$ cat src/rtl/sv_encoder_step_gen.sv
// Quadrature encoder front end: synchronizes and glitch-filters A/B, x4-decodes a
// signed position, and emits a one-cycle step pulse every N counts with backlash memory.
module sv_encoder_step_gen #(
  parameter int SYNC_STAGES = 2,
  parameter int FILTER_LEN  = 4,
  parameter int POS_WIDTH   = 32,
  parameter int DIV_WIDTH   = 16
) (
  input  logic                 i_clk,
  input  logic                 i_reset,
  input  logic                 enc_a_input,
  input  logic                 enc_b_input,
  input  logic                 i_enable,
  input  logic                 i_dir_sel,
  input  logic [DIV_WIDTH-1:0] i_step_div,
  input  logic                 i_pos_clear,
  output logic [POS_WIDTH-1:0] o_position,
  output logic                 o_direction,
  output logic                 o_step,
  output logic                 o_error
);

  localparam int SETTLE = SYNC_STAGES + FILTER_LEN;
  localparam int FW     = $clog2(FILTER_LEN + 1);
  localparam int SW     = $clog2(SETTLE + 1);
  localparam int AW     = DIV_WIDTH + 1;

  // Most negative accumulator value: -(2^DIV_WIDTH - 1)
  localparam logic signed [AW-1:0] ACC_MIN = {1'b1, {(DIV_WIDTH-1){1'b0}}, 1'b1};
  localparam logic signed [AW-1:0] ACC_ONE = AW'(1);

  logic [SYNC_STAGES-1:0] sync_a_q, sync_b_q;
  logic [1:0]             synced;
  logic [1:0]             filt_q, filt_d;
  logic [1:0]             prev_q;
  logic [FW-1:0]          fcnt_q [2];
  logic [FW-1:0]          fcnt_d [2];
  logic [SW-1:0]          settle_q, settle_d;
  logic                   settling;

  logic                   fwd, rev, illegal, sel, opp;
  logic [DIV_WIDTH-1:0]   div_m1;
  logic signed [AW-1:0]   div_m1_s;

  logic [POS_WIDTH-1:0]   pos_q, pos_d;
  logic signed [AW-1:0]   acc_q, acc_d;
  logic                   dir_q, dir_d;
  logic                   step_q, step_d;
  logic                   err_q, err_d;
  logic                   dsel_q;

  assign synced   = {sync_a_q[SYNC_STAGES-1], sync_b_q[SYNC_STAGES-1]};
  assign settling = (settle_q != SW'(SETTLE));
  assign settle_d = settling ? settle_q + SW'(1) : settle_q;

  // A changed level must be seen on FILTER_LEN+1 consecutive samples to flip the
  // filtered line, which gives the pin-to-position latency of SYNC_STAGES+FILTER_LEN+1.
  always_comb begin
    for (int unsigned i = 0; i < 2; i++) begin
      filt_d[i] = filt_q[i];
      fcnt_d[i] = '0;
      if (settling) begin
        filt_d[i] = synced[i];
      end else if (synced[i] != filt_q[i]) begin
        if (fcnt_q[i] == FW'(FILTER_LEN)) filt_d[i] = synced[i];
        else                               fcnt_d[i] = fcnt_q[i] + FW'(1);
      end
    end
  end

  // Forward order on {A,B}: 00 -> 10 -> 11 -> 01 -> 00
  always_comb begin
    fwd     = 1'b0;
    rev     = 1'b0;
    illegal = 1'b0;
    if (!settling) begin
      fwd = (prev_q == 2'b00 && filt_q == 2'b10) || (prev_q == 2'b10 && filt_q == 2'b11) ||
            (prev_q == 2'b11 && filt_q == 2'b01) || (prev_q == 2'b01 && filt_q == 2'b00);
      rev = (filt_q == 2'b00 && prev_q == 2'b10) || (filt_q == 2'b10 && prev_q == 2'b11) ||
            (filt_q == 2'b11 && prev_q == 2'b01) || (filt_q == 2'b01 && prev_q == 2'b00);
      illegal = ((prev_q ^ filt_q) == 2'b11);
    end
  end

  assign div_m1   = (i_step_div == '0) ? '0 : i_step_div - DIV_WIDTH'(1);
  assign div_m1_s = $signed({1'b0, div_m1});
  assign sel      = i_dir_sel ? rev : fwd;
  assign opp      = i_dir_sel ? fwd : rev;

  always_comb begin
    pos_d  = pos_q;
    dir_d  = dir_q;
    err_d  = err_q;
    acc_d  = acc_q;
    step_d = 1'b0;
    if (fwd) begin
      pos_d = pos_q + POS_WIDTH'(1);
      dir_d = 1'b0;
    end else if (rev) begin
      pos_d = pos_q - POS_WIDTH'(1);
      dir_d = 1'b1;
    end
    if (illegal) err_d = 1'b1;
    if (!i_enable || (i_dir_sel != dsel_q)) begin
      acc_d = '0;
    end else if (sel) begin
      if (acc_q >= div_m1_s) begin
        step_d = 1'b1;
        acc_d  = '0;
      end else begin
        acc_d = acc_q + ACC_ONE;
      end
    end else if (opp && (acc_q != ACC_MIN)) begin
      acc_d = acc_q - ACC_ONE;
    end
    // Clear drops any coincident count entirely, including its direction update.
    if (i_pos_clear) begin
      pos_d  = '0;
      acc_d  = '0;
      err_d  = 1'b0;
      step_d = 1'b0;
      dir_d  = dir_q;
    end
  end

  always_ff @(posedge i_clk) begin
    if (i_reset) begin
      sync_a_q <= '0;
      sync_b_q <= '0;
      filt_q   <= '0;
      prev_q   <= '0;
      fcnt_q   <= '{default: '0};
      settle_q <= '0;
      pos_q    <= '0;
      acc_q    <= '0;
      dir_q    <= 1'b0;
      step_q   <= 1'b0;
      err_q    <= 1'b0;
      dsel_q   <= 1'b0;
    end else begin
      sync_a_q <= {sync_a_q[SYNC_STAGES-2:0], enc_a_input};
      sync_b_q <= {sync_b_q[SYNC_STAGES-2:0], enc_b_input};
      filt_q   <= filt_d;
      prev_q   <= filt_q;
      fcnt_q   <= fcnt_d;
      settle_q <= settle_d;
      pos_q    <= pos_d;
      acc_q    <= acc_d;
      dir_q    <= dir_d;
      step_q   <= step_d;
      err_q    <= err_d;
      dsel_q   <= i_dir_sel;
    end
  end

  assign o_position  = pos_q;
  assign o_direction = dir_q;
  assign o_step      = step_q;
  assign o_error     = err_q;

endmodule

$ cat config.mk
export PLATFORM = asap7
export DESIGN_NAME = sv_encoder_step_gen
export DESIGN_NICKNAME = d
export VERILOG_FILES = /design/src/rtl/sv_encoder_step_gen.sv
export SDC_FILE = /design/constraint.sdc
export NUM_CORES = 1
export LEC_CHECK = 0
export BUFFER_PORTS_ARGS = -buffer_cell BUFx2_ASAP7_75t_R
export CORE_MARGIN = 2.5
export CORE_UTILIZATION = 60
export CORNER = WC
export CTS_BUF_LIST = BUFx2_ASAP7_75t_R BUFx4_ASAP7_75t_R BUFx8_ASAP7_75t_R
export CTS_CLUSTER_DIAMETER = 30
export CTS_CLUSTER_SIZE = 14
export DETAILED_ROUTE_END_ITERATION = 16
export GPL_TIMING_DRIVEN = 0
export PLACE_DENSITY = 0.82
export SKIP_CTS_REPAIR_TIMING = 1
export SYNTH_ARGS = -nofsm -noshare
export SYNTH_HDL_FRONTEND = slang
export SYNTH_SLANG_ARGS = --single-unit
$ cat constraint.sdc
# times in ps, capacitances in fF
create_clock -name i_clk -period 1380 [get_ports i_clk]
set_input_delay 69 -clock i_clk [delete_from_list [all_inputs] [get_ports i_clk]]
set_output_delay 69 -clock i_clk [all_outputs]
set_load 5 [all_outputs]
$ cat asap7_excerpts/config.mk
# Some lines of asap7/config.mk
# A value set with ?= is a default, which the design's own settings replace.
export DONT_USE_CELLS          = *x1p*_ASAP7* *xp*_ASAP7*
export DONT_USE_CELLS          += SDF* ICG*
export IO_PLACER_H             ?= M4
export IO_PLACER_V             ?= M5
export MIN_ROUTING_LAYER       ?= M2
export MIN_CLK_ROUTING_LAYER   ?= M4
export MAX_ROUTING_LAYER       ?= M7
$ cat asap7_excerpts/tech.lef
# Some lines of asap7/lef/asap7_tech_1x_201209.lef
LAYER M1
  TYPE ROUTING ;
  DIRECTION VERTICAL ;
  PITCH 0.036 ;
  WIDTH 0.018 ;
END M1
LAYER M2
  TYPE ROUTING ;
  DIRECTION HORIZONTAL ;
  WIDTH 0.018 ;
  PITCH 0.045 0.036 ;
END M2
LAYER M3
  TYPE ROUTING ;
  DIRECTION VERTICAL ;
  PITCH 0.036 ;
  WIDTH 0.018 ;
END M3
LAYER M4
  TYPE ROUTING ;
  DIRECTION HORIZONTAL ;
  PITCH 0.048 ;
  WIDTH 0.024 ;
END M4
LAYER M5
  TYPE ROUTING ;
  DIRECTION VERTICAL ;
  PITCH 0.048 ;
  WIDTH 0.024 ;
END M5
LAYER M6
  TYPE ROUTING ;
  DIRECTION HORIZONTAL ;
  PITCH 0.064 ;
  WIDTH 0.032 ;
END M6
LAYER M7
  TYPE ROUTING ;
  DIRECTION VERTICAL ;
  PITCH 0.064 ;
  WIDTH 0.032 ;
  TYPE ROUTING ;
  DIRECTION VERTICAL ;
END M7
# Some lines of asap7/lef/asap7sc7p5t_28_R_1x_220121a.lef
SITE asap7sc7p5t
  CLASS CORE ;
  SIZE 0.054 BY 0.270 ;
END asap7sc7p5t
$ cat asap7_excerpts/setRC.tcl
# Some lines of asap7/setRC.tcl
# Resistance in kohm and capacitance in fF, per um of wire. Final timing uses extracted values instead.
set_layer_rc -layer M2 -resistance 4.62311E-02 -capacitance 1.84542E-01
set_layer_rc -layer M3 -resistance 3.63251E-02 -capacitance 1.53955E-01
set_layer_rc -layer M4 -resistance 2.03083E-02 -capacitance 1.89434E-01
set_layer_rc -layer M5 -resistance 1.93005E-02 -capacitance 1.71593E-01
set_layer_rc -layer M6 -resistance 1.18619E-02 -capacitance 1.76146E-01
set_layer_rc -layer M7 -resistance 1.25311E-02 -capacitance 1.47030E-01
set_wire_rc -signal -resistance 3.23151E-02 -capacitance 1.73323E-01
set_wire_rc -clock -resistance 5.13971E-02 -capacitance 1.44549E-01
$ cat asap7_excerpts/cells.lib
/* Excerpt of the cell library that the flow read, with its values unchanged. Cells: for some kinds
   of gate, the type with the most instances after synthesis (run 1). It also covers part of the
   worst setup path after layout (run 1). Delay tables are given for some arcs of that path, cut to
   the rows and columns near its slews and loads. Where several tables fit an arc's edges, the
   slowest sets its delay; tables that set no delay on this path are left out. The other tables are
   samples, cut to their first index points. All files have the units and conditions of the first.
   Other cells, attributes and tables are omitted. */
/* asap7/lib/NLDM/asap7sc7p5t_AO_RVT_SS_nldm_211120.lib.gz */
library (asap7sc7p5t_AO_RVT_SS_nldm_211120) {
  delay_model : table_lookup;
  capacitive_load_unit (1,ff);
  leakage_power_unit : "1pW";
  time_unit : "1ps";
  voltage_unit : "1V";
  input_threshold_pct_fall : 50;
  input_threshold_pct_rise : 50;
  nom_temperature : 100;
  nom_voltage : 0.63;
  output_threshold_pct_fall : 50;
  output_threshold_pct_rise : 50;
  slew_lower_threshold_pct_fall : 10;
  slew_lower_threshold_pct_rise : 10;
  slew_upper_threshold_pct_fall : 90;
  slew_upper_threshold_pct_rise : 90;
  operating_conditions (PVT_0P63V_100C) {
    process : 1;
    temperature : 100;
    voltage : 0.63;
  }
  lu_table_template (delay_template_7x7_x1) {
    variable_1 : input_net_transition;
    variable_2 : total_output_net_capacitance;
  }
  cell (AO21x1_ASAP7_75t_R) {
    area : 0.08748;
    leakage_power () {
      value : 1595.57;
    }
    pin (Y) {
      direction : output;
      function : "(A1 * A2) + (B)";
    }
    pin (A1) {
      direction : input;
      capacitance : 0.514506;
    }
    pin (A2) {
      direction : input;
      capacitance : 0.528252;
    }
    pin (B) {
      direction : input;
      capacitance : 0.529141;
    }
  }
  cell (AOI21x1_ASAP7_75t_R) {
    area : 0.11664;
    pin (Y) {
      direction : output;
      function : "(!A1 * !B) + (!A2 * !B)";
      timing () {
        related_pin : "B";
        timing_sense : negative_unate;
        timing_type : combinational;
        when : "(A1 * !A2)";
        cell_fall (delay_template_7x7_x1) {
          index_1 ("40, 80");
          index_2 ("0.72, 1.44, 2.88");
          values ( \
            "19.1656, 23.3249, 30.1635", \
            "25.931, 31.9735, 41.4654" \
          );
        }
      }
    }
    pin (A1) {
      direction : input;
      capacitance : 1.02945;
    }
    pin (A2) {
      direction : input;
      capacitance : 0.885352;
    }
    pin (B) {
      direction : input;
      capacitance : 1.06635;
    }
  }
}
/* asap7/lib/NLDM/asap7sc7p5t_INVBUF_RVT_SS_nldm_220122.lib.gz */
library (asap7sc7p5t_INVBUF_RVT_SS_nldm_211120) {
  lu_table_template (delay_template_7x7_x1) {
    variable_1 : input_net_transition;
    variable_2 : total_output_net_capacitance;
  }
  cell (BUFx2_ASAP7_75t_R) {
    area : 0.0729;
    leakage_power () {
      value : 1885.9;
    }
    pin (Y) {
      direction : output;
      function : "A";
      timing () {
        related_pin : "A";
        timing_sense : positive_unate;
        timing_type : combinational;
        cell_fall (delay_template_7x7_x1) {
          index_1 ("10, 20, 40, 80, 160");
          index_2 ("2.88, 5.76, 11.52");
          values ( \
            "33.9744, 41.8852, 56.3616", \
            "37.607, 45.5072, 60.0092", \
            "44.6455, 52.5143, 66.8659", \
            "56.051, 64.2226, 78.8034", \
            "71.0918, 79.6918, 94.6481" \
          );
        }
      }
    }
    pin (A) {
      direction : input;
      capacitance : 0.5065;
    }
  }
  cell (INVx1_ASAP7_75t_R) {
    area : 0.04374;
    leakage_power () {
      value : 707.158;
    }
    pin (Y) {
      direction : output;
      function : "!A";
    }
    pin (A) {
      direction : input;
      capacitance : 0.578766;
    }
  }
}
/* asap7/lib/NLDM/asap7sc7p5t_SEQ_RVT_SS_nldm_220123.lib */
library (asap7sc7p5t_SEQ_RVT_SS_nldm_220123) {
  lu_table_template (delay_template_7x7) {
    variable_1 : input_net_transition;
    variable_2 : total_output_net_capacitance;
  }
  power_lut_template (passive_power_template_7x1) {
    variable_1 : input_transition_time;
  }
  cell (DFFHQNx1_ASAP7_75t_R) {
    area : 0.2916;
    leakage_power () {
      value : 3148.24;
    }
    pin (QN) {
      direction : output;
      function : "IQN";
      timing () {
        related_pin : "CLK";
        timing_sense : non_unate;
        timing_type : rising_edge;
        cell_fall (delay_template_7x7) {
          index_1 ("10, 20, 40");
          index_2 ("0.72, 1.44, 2.88");
          values ( \
            "70.7562, 79.0601, 92.1511", \
            "74.375, 82.6789, 95.7604", \
            "81.2066, 89.5065, 102.591" \
          );
        }
      }
    }
    pin (CLK) {
      direction : input;
      capacitance : 0.446638;
      internal_power () {
        when : "(!D * !QN)";
        fall_power (passive_power_template_7x1) {
          index_1 ("5, 10");
          values ( \
            "0.451302, 0.449199" \
          );
        }
      }
    }
    pin (D) {
      direction : input;
      capacitance : 0.524726;
    }
    ff (IQN,IQNN) {
      clocked_on : "CLK";
      next_state : "!D";
    }
  }
}
/* asap7/lib/NLDM/asap7sc7p5t_SIMPLE_RVT_SS_nldm_211120.lib.gz */
library (asap7sc7p5t_SIMPLE_RVT_SS_nldm_211120) {
  lu_table_template (delay_template_7x7_x1) {
    variable_1 : input_net_transition;
    variable_2 : total_output_net_capacitance;
  }
  cell (AND2x2_ASAP7_75t_R) {
    area : 0.08748;
    leakage_power () {
      value : 2258.46;
    }
    pin (Y) {
      direction : output;
      function : "(A * B)";
    }
    pin (A) {
      direction : input;
      capacitance : 0.447496;
    }
    pin (B) {
      direction : input;
      capacitance : 0.490388;
    }
  }
  cell (AND4x1_ASAP7_75t_R) {
    area : 0.10206;
    pin (Y) {
      direction : output;
      function : "(A * B * C * D)";
      timing () {
        related_pin : "B";
        timing_sense : positive_unate;
        timing_type : combinational;
        cell_rise (delay_template_7x7_x1) {
          index_1 ("40, 80, 160");
          index_2 ("1.44, 2.88");
          values ( \
            "55.7968, 66.75", \
            "64.2542, 75.4826", \
            "77.0123, 88.434" \
          );
        }
      }
    }
    pin (A) {
      direction : input;
      capacitance : 0.553061;
    }
    pin (B) {
      direction : input;
      capacitance : 0.510941;
    }
    pin (C) {
      direction : input;
      capacitance : 0.507309;
    }
    pin (D) {
      direction : input;
      capacitance : 0.526481;
    }
  }
  cell (OR3x1_ASAP7_75t_R) {
    area : 0.08748;
    pin (Y) {
      direction : output;
      function : "(A) + (B) + (C)";
      timing () {
        related_pin : "C";
        timing_sense : positive_unate;
        timing_type : combinational;
        cell_fall (delay_template_7x7_x1) {
          index_1 ("10, 20, 40");
          index_2 ("0.72, 1.44");
          values ( \
            "44.2832, 49.8127", \
            "46.2898, 51.8108", \
            "49.9615, 55.4759" \
          );
        }
      }
    }
    pin (A) {
      direction : input;
      capacitance : 0.549179;
    }
    pin (B) {
      direction : input;
      capacitance : 0.510903;
    }
    pin (C) {
      direction : input;
      capacitance : 0.511424;
    }
  }
  cell (XOR2x2_ASAP7_75t_R) {
    area : 0.16038;
    pin (Y) {
      direction : output;
      function : "(A * !B) + (!A * B)";
      timing () {
        related_pin : "B";
        timing_sense : negative_unate;
        timing_type : combinational;
        when : "A";
        cell_rise (delay_template_7x7_x1) {
          index_1 ("20, 40");
          index_2 ("1.44, 2.88, 5.76");
          values ( \
            "53.2917, 59.2748, 69.5745", \
            "59.9333, 65.8999, 76.2168" \
          );
        }
      }
    }
    pin (A) {
      direction : input;
      capacitance : 0.847255;
    }
    pin (B) {
      direction : input;
      capacitance : 0.901156;
    }
  }
}
Word level (Yosys, flattened, before mapping)
Index checks and enable logic that the tools add are counted.
Widths: inputs -> output; s select.

operators by class
  multiplexer cells = 20
  eq/ne operators = 14
  reductions and logical operators = 34
  order comparisons = 1
  add/subtract/negate cells = 8
  bitwise operators = 5

operators by type and width
  cell                   count
  $mux 32                2
  $mux 17                3
  $add 32x1->32 const B  1
  $sub 32x1->32 const B  1
  $add 17x2->17 const B  1
  $ge 17x17->1           1
  $ne 17x17->1 const B   1
  $sub 17x2->17 const B  1
  $logic_not 16->1       1
  $mux 16                1
  $sub 16x1->16 const B  1
  $mux 1                 14
  $reduce_bool 2->1      6
  $reduce_or 4->1        3
  $eq 2x2->1 const B     5
  $add 3x1->3 const B    3
  $logic_and 1x1->1      9
  $logic_or 1x1->1       7
  $eq 3x3->1 const B     2
  $reduce_and 2->1       3
  $eq 2x1->1 const B     2
  $logic_not 2->1        2
  $not 1->1              4
  $ne 1x1->1             3
  5 further kinds        5

storage, ports and cells
  flip-flop bits (word level) = 70
  input port bits = 23

Depth between registers and ports, before layout
Gate-level depths: netlist (run 1).

  depth in word-level cells = 10
  gate-level depth with buffers = 19

Worst setup path before layout (run 1)
OpenSTA, ideal clock, no wires.

  kind = register to register
  start point = register filt_q[1]
  end point = register pos_q[24], in the netlist o_position[24]
  slack = 351.1 ps
  library setup time = 28.1 ps
  stages on the path, launching flop included = 20
  arrival = 1,000.8 ps
  buffers on the path = 5
  path through = DFFHQNx1 > BUFx2 > XOR2x2 > AND4x1 > INVx1 > BUFx3 > BUFx2 > BUFx2 > FAx1 > AND3x1 > AND5x1 > AO21x1 > AND4x1 > AOI21x1 > AO221x1 > BUFx2 > OR3x1 > AO21x1 > XNOR2x2 > AND2x2

on the way
  word-level cells in the longest chain between the ends = 7
  elaborated cells between the ends (all ways) = 22
  classes of those cells = eq/ne: 3; mux: 3; reduce/logical: 16

RTL lines
  element                                              line    source
  from (decl)                                          34      logic [1:0] filt_q, filt_d;
  from (signal assigned)                               143     filt_q <= filt_d;
  $eq 2x2->1, or another cell as far along             77, 79
  $logic_and 1x1->1 (on tied branches)                 77, 79
  $logic_or 1x1->1 (on tied branches) (2 in series)    77, 79
  $logic_or 1x1->1 (on tied branches)                  78, 80
  $mux 1                                               76      if (!settling) begin
  $mux 32 / $reduce_bool 2->1 (equally long branches)  --
  to (signal assigned)                                 147     pos_q <= pos_d;
  to (decl)                                            45      logic [POS_WIDTH-1:0] pos_q, pos_d;

Several ways; a longest one is shown, not always the timed one.
A chain may end at the register's enable or synchronous reset.

Worst setup path after layout (run 1)
Same ends and word-level chain as after synthesis.

Cells and area after synthesis (run 1), for the excerpt's cell types
cells by type
  cell type         count  area (sq um)
  INVx1             82     3.587
  DFFHQNx1          70     20.412
  BUFx2             65     4.738
  AND2x2            57     4.986
  AO21x1            54     4.724
  OR3x1             40     3.499
  AND4x1            31     3.164
  XOR2x2            17     2.726
  AOI21x1           14     1.633
  other types (29)  339    39.220
  all cells         769    88.690

Worst setup path after layout (run 1), arc by arc
With extracted wires. A load is pins plus wire; the timer also models wire resistance, so a delay can differ from the table's value at that load.

start of the path
  kind = register to register
  clock arrival at the launching flip-flop = 93.5 ps

arc by arc
  cell type  pins     edges       input wire delay (ps)  slew at the input (ps)  fanout  load capacitance (fF)  cell delay (ps)  output arrival (ps)
  DFFHQNx1   CLK->QN  rise->fall  0.0                    37.0                    1       0.64                   79.3             172.8
  BUFx2      A->Y     fall->fall  0.1                    28.9                    6       5.97                   49.0             221.8
  XOR2x2     B->Y     fall->rise  0.2                    38.0                    5       2.76                   64.6             286.7
  AND4x1     C->Y     rise->rise  0.2                    29.5                    5       3.68                   70.5             357.3
  INVx1      A->Y     rise->fall  0.5                    65.9                    7       5.27                   52.8             410.6
  BUFx3      A->Y     fall->fall  0.5                    67.0                    10      10.14                  60.5             471.6
  BUFx2      A->Y     fall->fall  1.3                    44.8                    10      8.58                   60.1             533.1
  BUFx2      A->Y     fall->fall  0.8                    52.9                    10      10.53                  67.5             601.4
  FAx1       CI->CON  fall->rise  1.1                    63.3                    7       5.18                   102.9            705.3
  AND3x1     C->Y     rise->rise  0.6                    178.9                   2       1.23                   62.8             768.7
  AND5x1     E->Y     rise->rise  0.1                    30.2                    2       2.09                   72.3             841.1
  AO21x1     B->Y     rise->rise  0.2                    45.0                    5       3.79                   51.7             893.0
  AND4x1     B->Y     rise->rise  0.8                    62.5                    3       2.87                   71.5             965.3
  AOI21x1    B->Y     rise->fall  0.3                    53.7                    2       1.17                   24.4             990.1
  AO221x1    B1->Y    fall->fall  0.1                    27.6                    1       0.52                   45.3             1,035.4
  BUFx2      A->Y     fall->fall  0.0                    17.0                    6       5.47                   43.1             1,078.5
  OR3x1      C->Y     fall->fall  1.0                    36.1                    1       0.52                   47.8             1,127.2
  AO21x1     A1->Y    fall->fall  0.0                    16.6                    1       0.94                   34.4             1,161.6
  XNOR2x2    B->Y     fall->rise  0.1                    18.4                    1       0.59                   43.2             1,204.9
  AND2x2     B->Y     rise->rise  0.0                    14.0                    1       0.56                   27.5             1,232.4

end of the path
  arrival = 1,232.5 ps
  required time = 1,454.6 ps
  slack = 222.1 ps

==> flow_summary.ini, run 1 <==
[synth]
synthCells = 769
synth.area.top_cells = DFFHQNx1, XNOR2x2, AND2x2, BUFx2, AO21x1
ys_seq_area_share_pct = 23.01
syn_nets = 793
synth_top_area_cell = DFFHQNx1
synthFlopType = DFFHQNx1
ys_ff_latch = 70
netlist_area_sq_um = 88.69
synth.avg_cell_area_sq_um = 0.1153
ys_types = 38
async_reset_ff_share_pct = 0
yosys_warnings = 1
synth_top_area_share_pct = 23.01

[finish]
final_util_pct = 67.45
area_delta_synth_final_pct = 9.288
fin_nets = 861
drive_gt1_share_pct = 40.19
num_antenna_cells = 0
mostFrequentLayoutCells = BUFx2, INVx1, DFFHQNx1, AND2x2, AO21x1
fin_area_sq_um = 96.93
final_common_cell = BUFx2

[placed_design]
place.gp.congestion = 0.5721
numPortBuffers = 54
hpwl_um = 1452
dpl_cell_area_sq_um = 95.19

[worst_setup_path]
critPathKind = flip-flop to flip-flop
r2r_start = filt_q[1]
rr_worst_depth = 19
worstSetupEndpointType = flip-flop
crit_end = o_position[24]
crit_required_ps = 1455
cp-startpoint = filt_q[1]
rrSetupSlack_ps = 222
timing.rr.end = o_position[24]
cp_max_fo = 10
critPathLaunchType = flip-flop
crit_arrival_ps = 1232

[global_route]
grt_usage_pct = 7.443
grt-ovfl-total = 0
grt_pass1_vias = 6303
grt_pass1_wl_um = 2990
grtUsagem3_pct = 15.02
use_m2_pct = 16.72
busiest_layer = M2
grt_max_degree = 13
grtUsagem4_pct = 2.686

[die]
io_pins = 58
die_h_um = 17.16
die_area_sq_um = 294.4
dieWidth_um = 17.16
fp-row-count = 44
core_sq_um = 143.7
start_util_pct = 61.72

[drt]
routed-via-count = 7077
m4WireLength_um = 218
viasPerCell = 7.618
first_pass_iters = 4
drt_iter0_drc = 280
routed_wl_um = 1881
m2_length_um = 700
dr_wl_m3_um = 924
ant_nets = 0
drt-wirelength-per-cell_um = 2.025
route.detailed.drc = 0

[timing]
rsz0062_at_grt = false
fin_skew_ps = 6.745
final.setup.tns_ps = 0
slew_headroom_pct = 44.10
worstMarginPinSlew_ps = 178.9
setup-violations-final = 0
period_share_pct = 83.91
fmax_ghz = 0.8636
period_needed_ps = 1158
hold_viol_final = 0
slew_viol_final = 0

[job]
cap_violations = 0

[cts]
cts_tree = done
cts_buffers = 9
cts.path.max_buffers = 2
clock_sinks = 70
clockRootBuffer = BUFx4
h-tree-depth = 3
worstSkewPairLatency_ps = 94
path_clk_slew_ps = 37

[outcome]
status = complete, no violations

[min_path]
worstHoldStart = i_dir_sel
hold_path.class = input port to flip-flop

[power_and_ir_drop]
vdd_drop_max_mv = 0.4538
cellLeakagePower_nw = 1546
p_per_area_nw_per_um2 = 920.8
-- layout make-up --
| class | instances | area [sq um] |
|---|---|---|
| fillers | 784 | 46.77 |
| inverters | 82 | 3.587 |
| clock inverters | 5 | 0.4228 |
| repair buffers | 57 | 4.155 |
| flip-flops and latches | 70 | 20.41 |
| well taps | 88 | 2.566 |
| plain buffers | 70 | 5.293 |
| multi-input cells | 547 | 59.40 |
| clock buffers | 10 | 1.094 |
-- flip-flops by register name, indices dropped and copies added, names as in the netlist --
name / count
o_position: 32
o_step: 1
acc_q: 17
prev_q: 2
fcnt_q: 6
o_direction: 1
dsel_q: 1
settle_q: 3
filt_q: 2
o_error: 1
sync_b_q: 2
sync_a_q: 2
-- stage by stage --
stage               hold slack, ps  total power [mW]  std cells  worst slack [ps]
floorplan                    71.16           0.05839        769             351.1
global placement             72.64           0.06035        911             254.9
detailed placement           72.73           0.06058        911             247.4
CTS                         -1.889           0.08940        926             241.3
global route                 15.17           0.09147        929             196.3
finish                       18.60           0.08925        929             222.1
-- worst min-delay path by stage --
stage,end,depth (start not counted)
finish,dsel_q,2
global route,dsel_q,2
CTS,sync_b_q[1],2
detailed placement,sync_b_q[1],1
global placement,sync_b_q[1],1
floorplan,sync_a_q[1],1
-- synthesized netlist by cell type (10+ instances only) --
| cell | n |
|---|---|
| AND4x1 | 31 |
| AO21x1 | 54 |
| OR2x2 | 12 |
| OAI21x1 | 18 |
| AND2x2 | 57 |
| DFFHQNx1 | 70 |
| AND5x1 | 15 |
| OR5x1 | 10 |
| AOI21x1 | 14 |
| XNOR2x2 | 48 |
| OA211x2 | 16 |
| XOR2x2 | 17 |
| OR3x1 | 40 |
| INVx1 | 82 |
| NOR2x1 | 40 |
| BUFx2 | 65 |
| AND3x1 | 41 |
| OA21x2 | 32 |
| NAND2x1 | 32 |
| OR4x1 | 21 |
-- report_power, final --
part           switching, mW  leakage [nW]  total (mW)  internal, mW
sequential          0.000437           178      0.0482        0.0475
combinational        0.00462          1340      0.0106       0.00466
clock                 0.0179          24.9      0.0305        0.0125
-- per-layer routing --
metal	share of wire [%]	up-vias
M7	0	-
M6	0	0
M5	2.0	0
M4	12	41
M3	49	440
M2	37	3782
M1	-	2814
-- critical path, cell delays in order, from the launching register on --
cell	delay, ps
DFFHQNx1	79
BUFx2	49
XOR2x2	65
AND4x1	70
INVx1	53
BUFx3	60
BUFx2	60
BUFx2	67
FAx1	103
AND3x1	63
AND5x1	72
AO21x1	52
AND4x1	71
AOI21x1	24
AO221x1	45
BUFx2	43
OR3x1	48
AO21x1	34
XNOR2x2	43
AND2x2	27
-- logic make-up (layout without fill, tap and decap cells) --
| logic type | count (synthesis) | after routing | synth area share (%) |
|---|---|---|---|
| flops | 70 | 70 | 23.01 |
| buf+inv | 152 | 224 | 10.01 |
| fa+ha+maj | 4 | 4 | 0.6740 |
| simple gates | 304 | 304 | 32.07 |
| compound gates | 174 | 174 | 22.47 |
| xor+xnor | 65 | 65 | 11.75 |
Note: power is estimated with default switching activity, not from simulation.
==> run 2: changes to the inputs <==
--- a/config.mk
+++ b/config.mk
@@ -7,14 +7,14 @@
 export LEC_CHECK = 0
 export BUFFER_PORTS_ARGS = -buffer_cell BUFx2_ASAP7_75t_R
 export CORE_MARGIN = 2.5
-export CORE_UTILIZATION = 60
+export CORE_UTILIZATION = 56
 export CORNER = WC
 export CTS_BUF_LIST = BUFx2_ASAP7_75t_R BUFx4_ASAP7_75t_R BUFx8_ASAP7_75t_R
 export CTS_CLUSTER_DIAMETER = 30
 export CTS_CLUSTER_SIZE = 14
 export DETAILED_ROUTE_END_ITERATION = 16
 export GPL_TIMING_DRIVEN = 0
-export PLACE_DENSITY = 0.82
+export PLACE_DENSITY = 0.8
 export SKIP_CTS_REPAIR_TIMING = 1
 export SYNTH_ARGS = -nofsm -noshare
 export SYNTH_HDL_FRONTEND = slang
==> constraint.sdc (replaced) <==
# times in ps, capacitances in fF
create_clock -name i_clk -period 930 [get_ports i_clk]
set_input_delay 46.5 -clock i_clk [delete_from_list [all_inputs] [get_ports i_clk]]
set_output_delay 46.5 -clock i_clk [all_outputs]
set_load 5 [all_outputs]
==> flow_summary.ini, run 2 (synthesis results as in run 1) <==
[cts]
cts.path.max_buffers = 2
clock_sinks = 70
worstSkewPairLatency_ps = 95
path_clk_slew_ps = 35
cts_buffers = 9
cts_tree = done
h-tree-depth = 3
clockRootBuffer = BUFx4

[min_path]
hold_path.class = input port to flip-flop
worstHoldStart = i_reset

[finish]
drive_gt1_share_pct = 42.38
largest_reg_flops = 32
area_delta_synth_final_pct = 11.94
num_antenna_cells = 0
final_util_pct = 65.22
final_common_cell = BUFx2
mostFrequentLayoutCells = BUFx2, INVx1, DFFHQNx1, AND2x2, AO21x1
fin_nets = 885
fill_cells = 837
fin_area_sq_um = 99.28

[worst_setup_path]
critPathKind = flip-flop to flip-flop
worstSetupEndpointType = flip-flop
r2r_start = filt_q[0]
critPathLaunchType = flip-flop
crit_arrival_ps = 980
crit_required_ps = 1007
cp-startpoint = filt_q[0]
cp_max_fo = 13

[timing]
fin_skew_ps = 5.717
hold_viol_final = 0
setup-violations-final = 0
slew_viol_final = 0
fmax_ghz = 1.107
slew_headroom_pct = 64.09
period_share_pct = 97.13
final.setup.tns_ps = 0
rsz0062_at_grt = false
setup_slack_ps = 26.68
period_needed_ps = 903.3
worstMarginPinSlew_ps = 114.9

[drt]
drt-wirelength-per-cell_um = 2.069
viasPerCell = 7.659
route.detailed.drc = 0
ant_nets = 0
drt_iter0_drc = 222
first_pass_iters = 4
routed-via-count = 7322
routed_wl_um = 1978

[placed_design]
dpl_cell_area_sq_um = 95.81
numPortBuffers = 54
place.gp.congestion = 0.5799
hpwl_um = 1500
pre_cts_slack_ps = -63.52

[outcome]
status = complete, no violations

[global_route]
grt_pass1_wl_um = 3089
grt_pass1_vias = 6575
grt-ovfl-total = 0
grt_usage_pct = 7.571
grt_max_degree = 12

[die]
die_h_um = 17.58
die_area_sq_um = 309.2
dieWidth_um = 17.58
fp-row-count = 45
start_util_pct = 58.27
core_sq_um = 152.2
io_pins = 58

[job]
cap_violations = 0

[power_and_ir_drop]
p_per_area_nw_per_um2 = 1336
cellLeakagePower_nw = 1601
vdd_drop_max_mv = 0.6398
==> run 2: per-stage QoR <==
stage / power (mW) / hold slack (ps) / cells
floorplan: 0.08604 / 56.13 / 769
global placement: 0.08887 / 72.35 / 913
detailed placement: 0.08924 / 74.28 / 913
CTS: 0.1315 / -25.83 / 929
global route: 0.1358 / 19.62 / 956
finish: 0.1326 / 22.37 / 956
==> run 2: worst max-delay path, cell delays in order (launching register included) <==
cell	delay, ps
DFFHQNx1	85
BUFx6f	35
XNOR2x2	50
AND4x2	72
INVx4	36
BUFx12f	39
BUFx12f	31
FAx1	57
AND3x1	54
AND5x1	59
AO21x2	40
AND4x2	65
AOI21x1	22
AO221x1	47
BUFx3	35
OR3x1	46
AO21x1	35
XNOR2x2	43
AND2x2	28
==> run 2: cell type report <==
cell class | count | area, sq um | area share, %
multi-input combinational | 547 | 59.44 | 59.88
clock inverter | 4 | 0.2624 | 0.2644
timing repair buffer | 82 | 5.978 | 6.021
buffer | 69 | 5.686 | 5.728
sequential | 70 | 20.41 | 20.56
clock buffer | 12 | 1.239 | 1.248
tap | 90 | 2.624 | 2.644
inverter | 82 | 3.630 | 3.657
==> run 2: report_power, final <==
part           total [mW]  internal, mW  switching (mW)
sequential         0.0713        0.0706        0.000538
combinational      0.0164       0.00771         0.00728
clock              0.0449        0.0192          0.0257
total               0.133        0.0975          0.0336
==> run 2: worst paths after layout <==
check | depth (start not counted) | to | slack (ps)
max | 18 | o_position[24] | 27
min | 4 | sync_a_q[1] | 22
max reg2reg | 18 | o_position[24] | 27
min reg2reg | 1 | sync_a_q[1] | 75
==> run 2: metal layers <==
metal  wire length, um  vias to the layer above  part of all wire, %  GRT usage (%)
M1                   -                     2863                    -              -
M2                 720                     3947                   36          16.19
M6                   0                        0                    0              0
M4                 206                       65                   10          2.948
M7                   0                        -                    0              0
M3                 984                      445                   50          15.45
M5                  67                        2                  3.4          2.017
==> run 3: changes to the inputs <==
--- a/config.mk
+++ b/config.mk
@@ -5,16 +5,18 @@
 export SDC_FILE = /design/constraint.sdc
 export NUM_CORES = 1
 export LEC_CHECK = 0
+export ABC_AREA = 1
 export BUFFER_PORTS_ARGS = -buffer_cell BUFx2_ASAP7_75t_R
+export CAP_MARGIN = 20
 export CORE_MARGIN = 2.5
-export CORE_UTILIZATION = 56
+export CORE_UTILIZATION = 57
 export CORNER = WC
 export CTS_BUF_LIST = BUFx2_ASAP7_75t_R BUFx4_ASAP7_75t_R BUFx8_ASAP7_75t_R
 export CTS_CLUSTER_DIAMETER = 30
 export CTS_CLUSTER_SIZE = 14
 export DETAILED_ROUTE_END_ITERATION = 16
 export GPL_TIMING_DRIVEN = 0
-export PLACE_DENSITY = 0.8
+export PLACE_DENSITY = 0.81
 export SKIP_CTS_REPAIR_TIMING = 1
 export SYNTH_ARGS = -nofsm -noshare
 export SYNTH_HDL_FRONTEND = slang
==> flow_summary.ini, run 3 <==
[finish]
fin_area_sq_um = 108.0
area_delta_synth_final_pct = 9.392
drive_gt1_share_pct = 33.30
fin_nets = 1004
largest_reg_flops = 32
mostFrequentLayoutCells = INVx1, NAND2x1, BUFx2, AO21x1, NOR2x1
num_antenna_cells = 0
final_common_cell = INVx1
fill_cells = 960
final_util_pct = 63.51
final_cells = 1081

[placed_design]
pre_cts_slack_ps = 149.4
numPortBuffers = 56
dpl_cell_area_sq_um = 105.6
place.gp.congestion = 0.5645
dp_cells = 1058
hpwl_um = 1591

[synth]
post-synth-top-count-cell = INVx1
netlist_area_sq_um = 98.74
synth_common_cells = INVx1, NAND2x1, AO21x1, NOR2x1, OA21x2
synth_top_area_share_pct = 20.67
synthFlopType = DFFHQNx1
synth.avg_cell_area_sq_um = 0.1090
synth_top_area_cell = DFFHQNx1
synth.area.top_cells = DFFHQNx1, XOR2x2, NAND2x1, AOI21x1, OA21x2
synthCells = 906
ys_ff_latch = 70
ys_types = 34
async_reset_ff_share_pct = 0
ys_seq_area_share_pct = 20.67
yosys_warnings = 1
syn_nets = 930

[die]
dieWidth_um = 18.16
start_util_pct = 58.06
fp-row-count = 48
core_sq_um = 170.1
io_pins = 58
die_area_sq_um = 329.8
die_h_um = 18.16

[power_and_ir_drop]
vdd_drop_max_mv = 0.7012
p_per_area_nw_per_um2 = 1340
p_total_uw = 144.7
cellLeakagePower_nw = 1645

[worst_setup_path]
cp_max_fo = 10
crit_required_ps = 1004
critPathKind = flip-flop to flip-flop
worstSetupEndpointType = flip-flop
slowest_delay_ps = 117
cpMostUsedCell = NOR2x1
critPathTopFamily = compound AO/OA/AOI/OAI gates
crit_buf_inv = 3
crit_arrival_ps = 859
worstPathCellList = XNOR2x1 -> NAND3x1 -> BUFx4f -> BUFx3 -> BUFx3 -> FAx1 -> AO21x1 -> NOR2x1 -> NOR2x1 -> OAI21x1 -> AOI21x1 -> NOR2x1 -> AO21x1 -> XNOR2x2 -> AOI21x1
crit_slowest_cell = DFFHQNx1
critPathLaunchType = flip-flop

[timing]
fin_skew_ps = 7.474
fmax_ghz = 1.273
period_needed_ps = 785.8
period_share_pct = 84.50
hold_viol_final = 0
rsz0062_at_grt = false
setup-violations-final = 0
worstMarginPinSlew_ps = 146.2
final.setup.tns_ps = 0
setup_slack_ps = 144.2
slew_viol_final = 0
slew_headroom_pct = 54.33
whs_ps = 13.47

[cts]
h-tree-depth = 3
cts.path.max_buffers = 2
cts_tree = done
clock_sinks = 70
worstSkewPairLatency_ps = 96
clockRootBuffer = BUFx4
path_clk_slew_ps = 41
cts_buffers = 9

[job]
cap_violations = 0

[global_route]
grt-ovfl-total = 0
grt_max_degree = 14
grt_usage_pct = 7.252
grt_pass1_vias = 6734
grt_pass1_wl_um = 3128

[drt]
drt_iter0_drc = 139
routed_wl_um = 1950
ant_nets = 0
first_pass_iters = 2
drt-wirelength-per-cell_um = 1.804
route.detailed.drc = 0
routed-via-count = 7253
viasPerCell = 6.710

[min_path]
hold_path.class = input port to flip-flop

[outcome]
status = complete, no violations
-- run 3: tightest hold or removal path, cell delays in order --
cell     delay, ps
BUFx2           24
AND3x1          28
OAI21x1         20
NOR2x1          16
-- run 3: final timing paths --
kind	depth (start not counted)	from	end	slack, ps
hold / removal	4	i_enable	acc_q[10]	13
setup / recovery	15	filt_q[0]	o_position[20]	144
setup reg to reg	15	filt_q[0]	o_position[20]	144
hold reg to reg	1	sync_b_q[0]	sync_b_q[1]	72
-- run 3: area by class of cell --
cell class	count	area (sq um)	share of cell area, %
flip-flops and latches	70	20.41	18.90
well taps	96	2.799	2.592
repair buffers	63	4.593	4.252
clock buffers	11	1.166	1.080
inverters	148	6.532	6.047
multi-input cells	656	69.27	64.13
plain buffers	32	2.522	2.335
clock inverters	5	0.7144	0.6614
-- run 3: per-layer routing --
layer  wire, um  up-vias  part of all wire [%]  global-route usage, %
M1            -     3033                     -                      -
M4          128       53                   6.6                  1.463
M7            0        -                     0                      0
M2          727     3883                    37                  14.97
M3         1032      284                    53                  16.33
M6            0        0                     0                      0
M5           61        0                   3.1                  1.924
-- run 3: power breakdown --
group          internal [mW]  switching (mW)
clock                 0.0200          0.0290
sequential            0.0706        0.000824
combinational         0.0105          0.0122
-- run 3: kinds of logic after synthesis --
| family | count (synthesis) | share of synthesized area, % |
|---|---|---|
| flip-flops | 70 | 20.67 |
| AND/OR/NAND/NOR | 305 | 28.62 |
| adder cells (fa/ha/maj) | 3 | 0.4725 |
| AO/OA/AOI/OAI | 274 | 29.02 |
| XOR/XNOR | 74 | 12.05 |
| buffers and inverters | 180 | 9.170 |
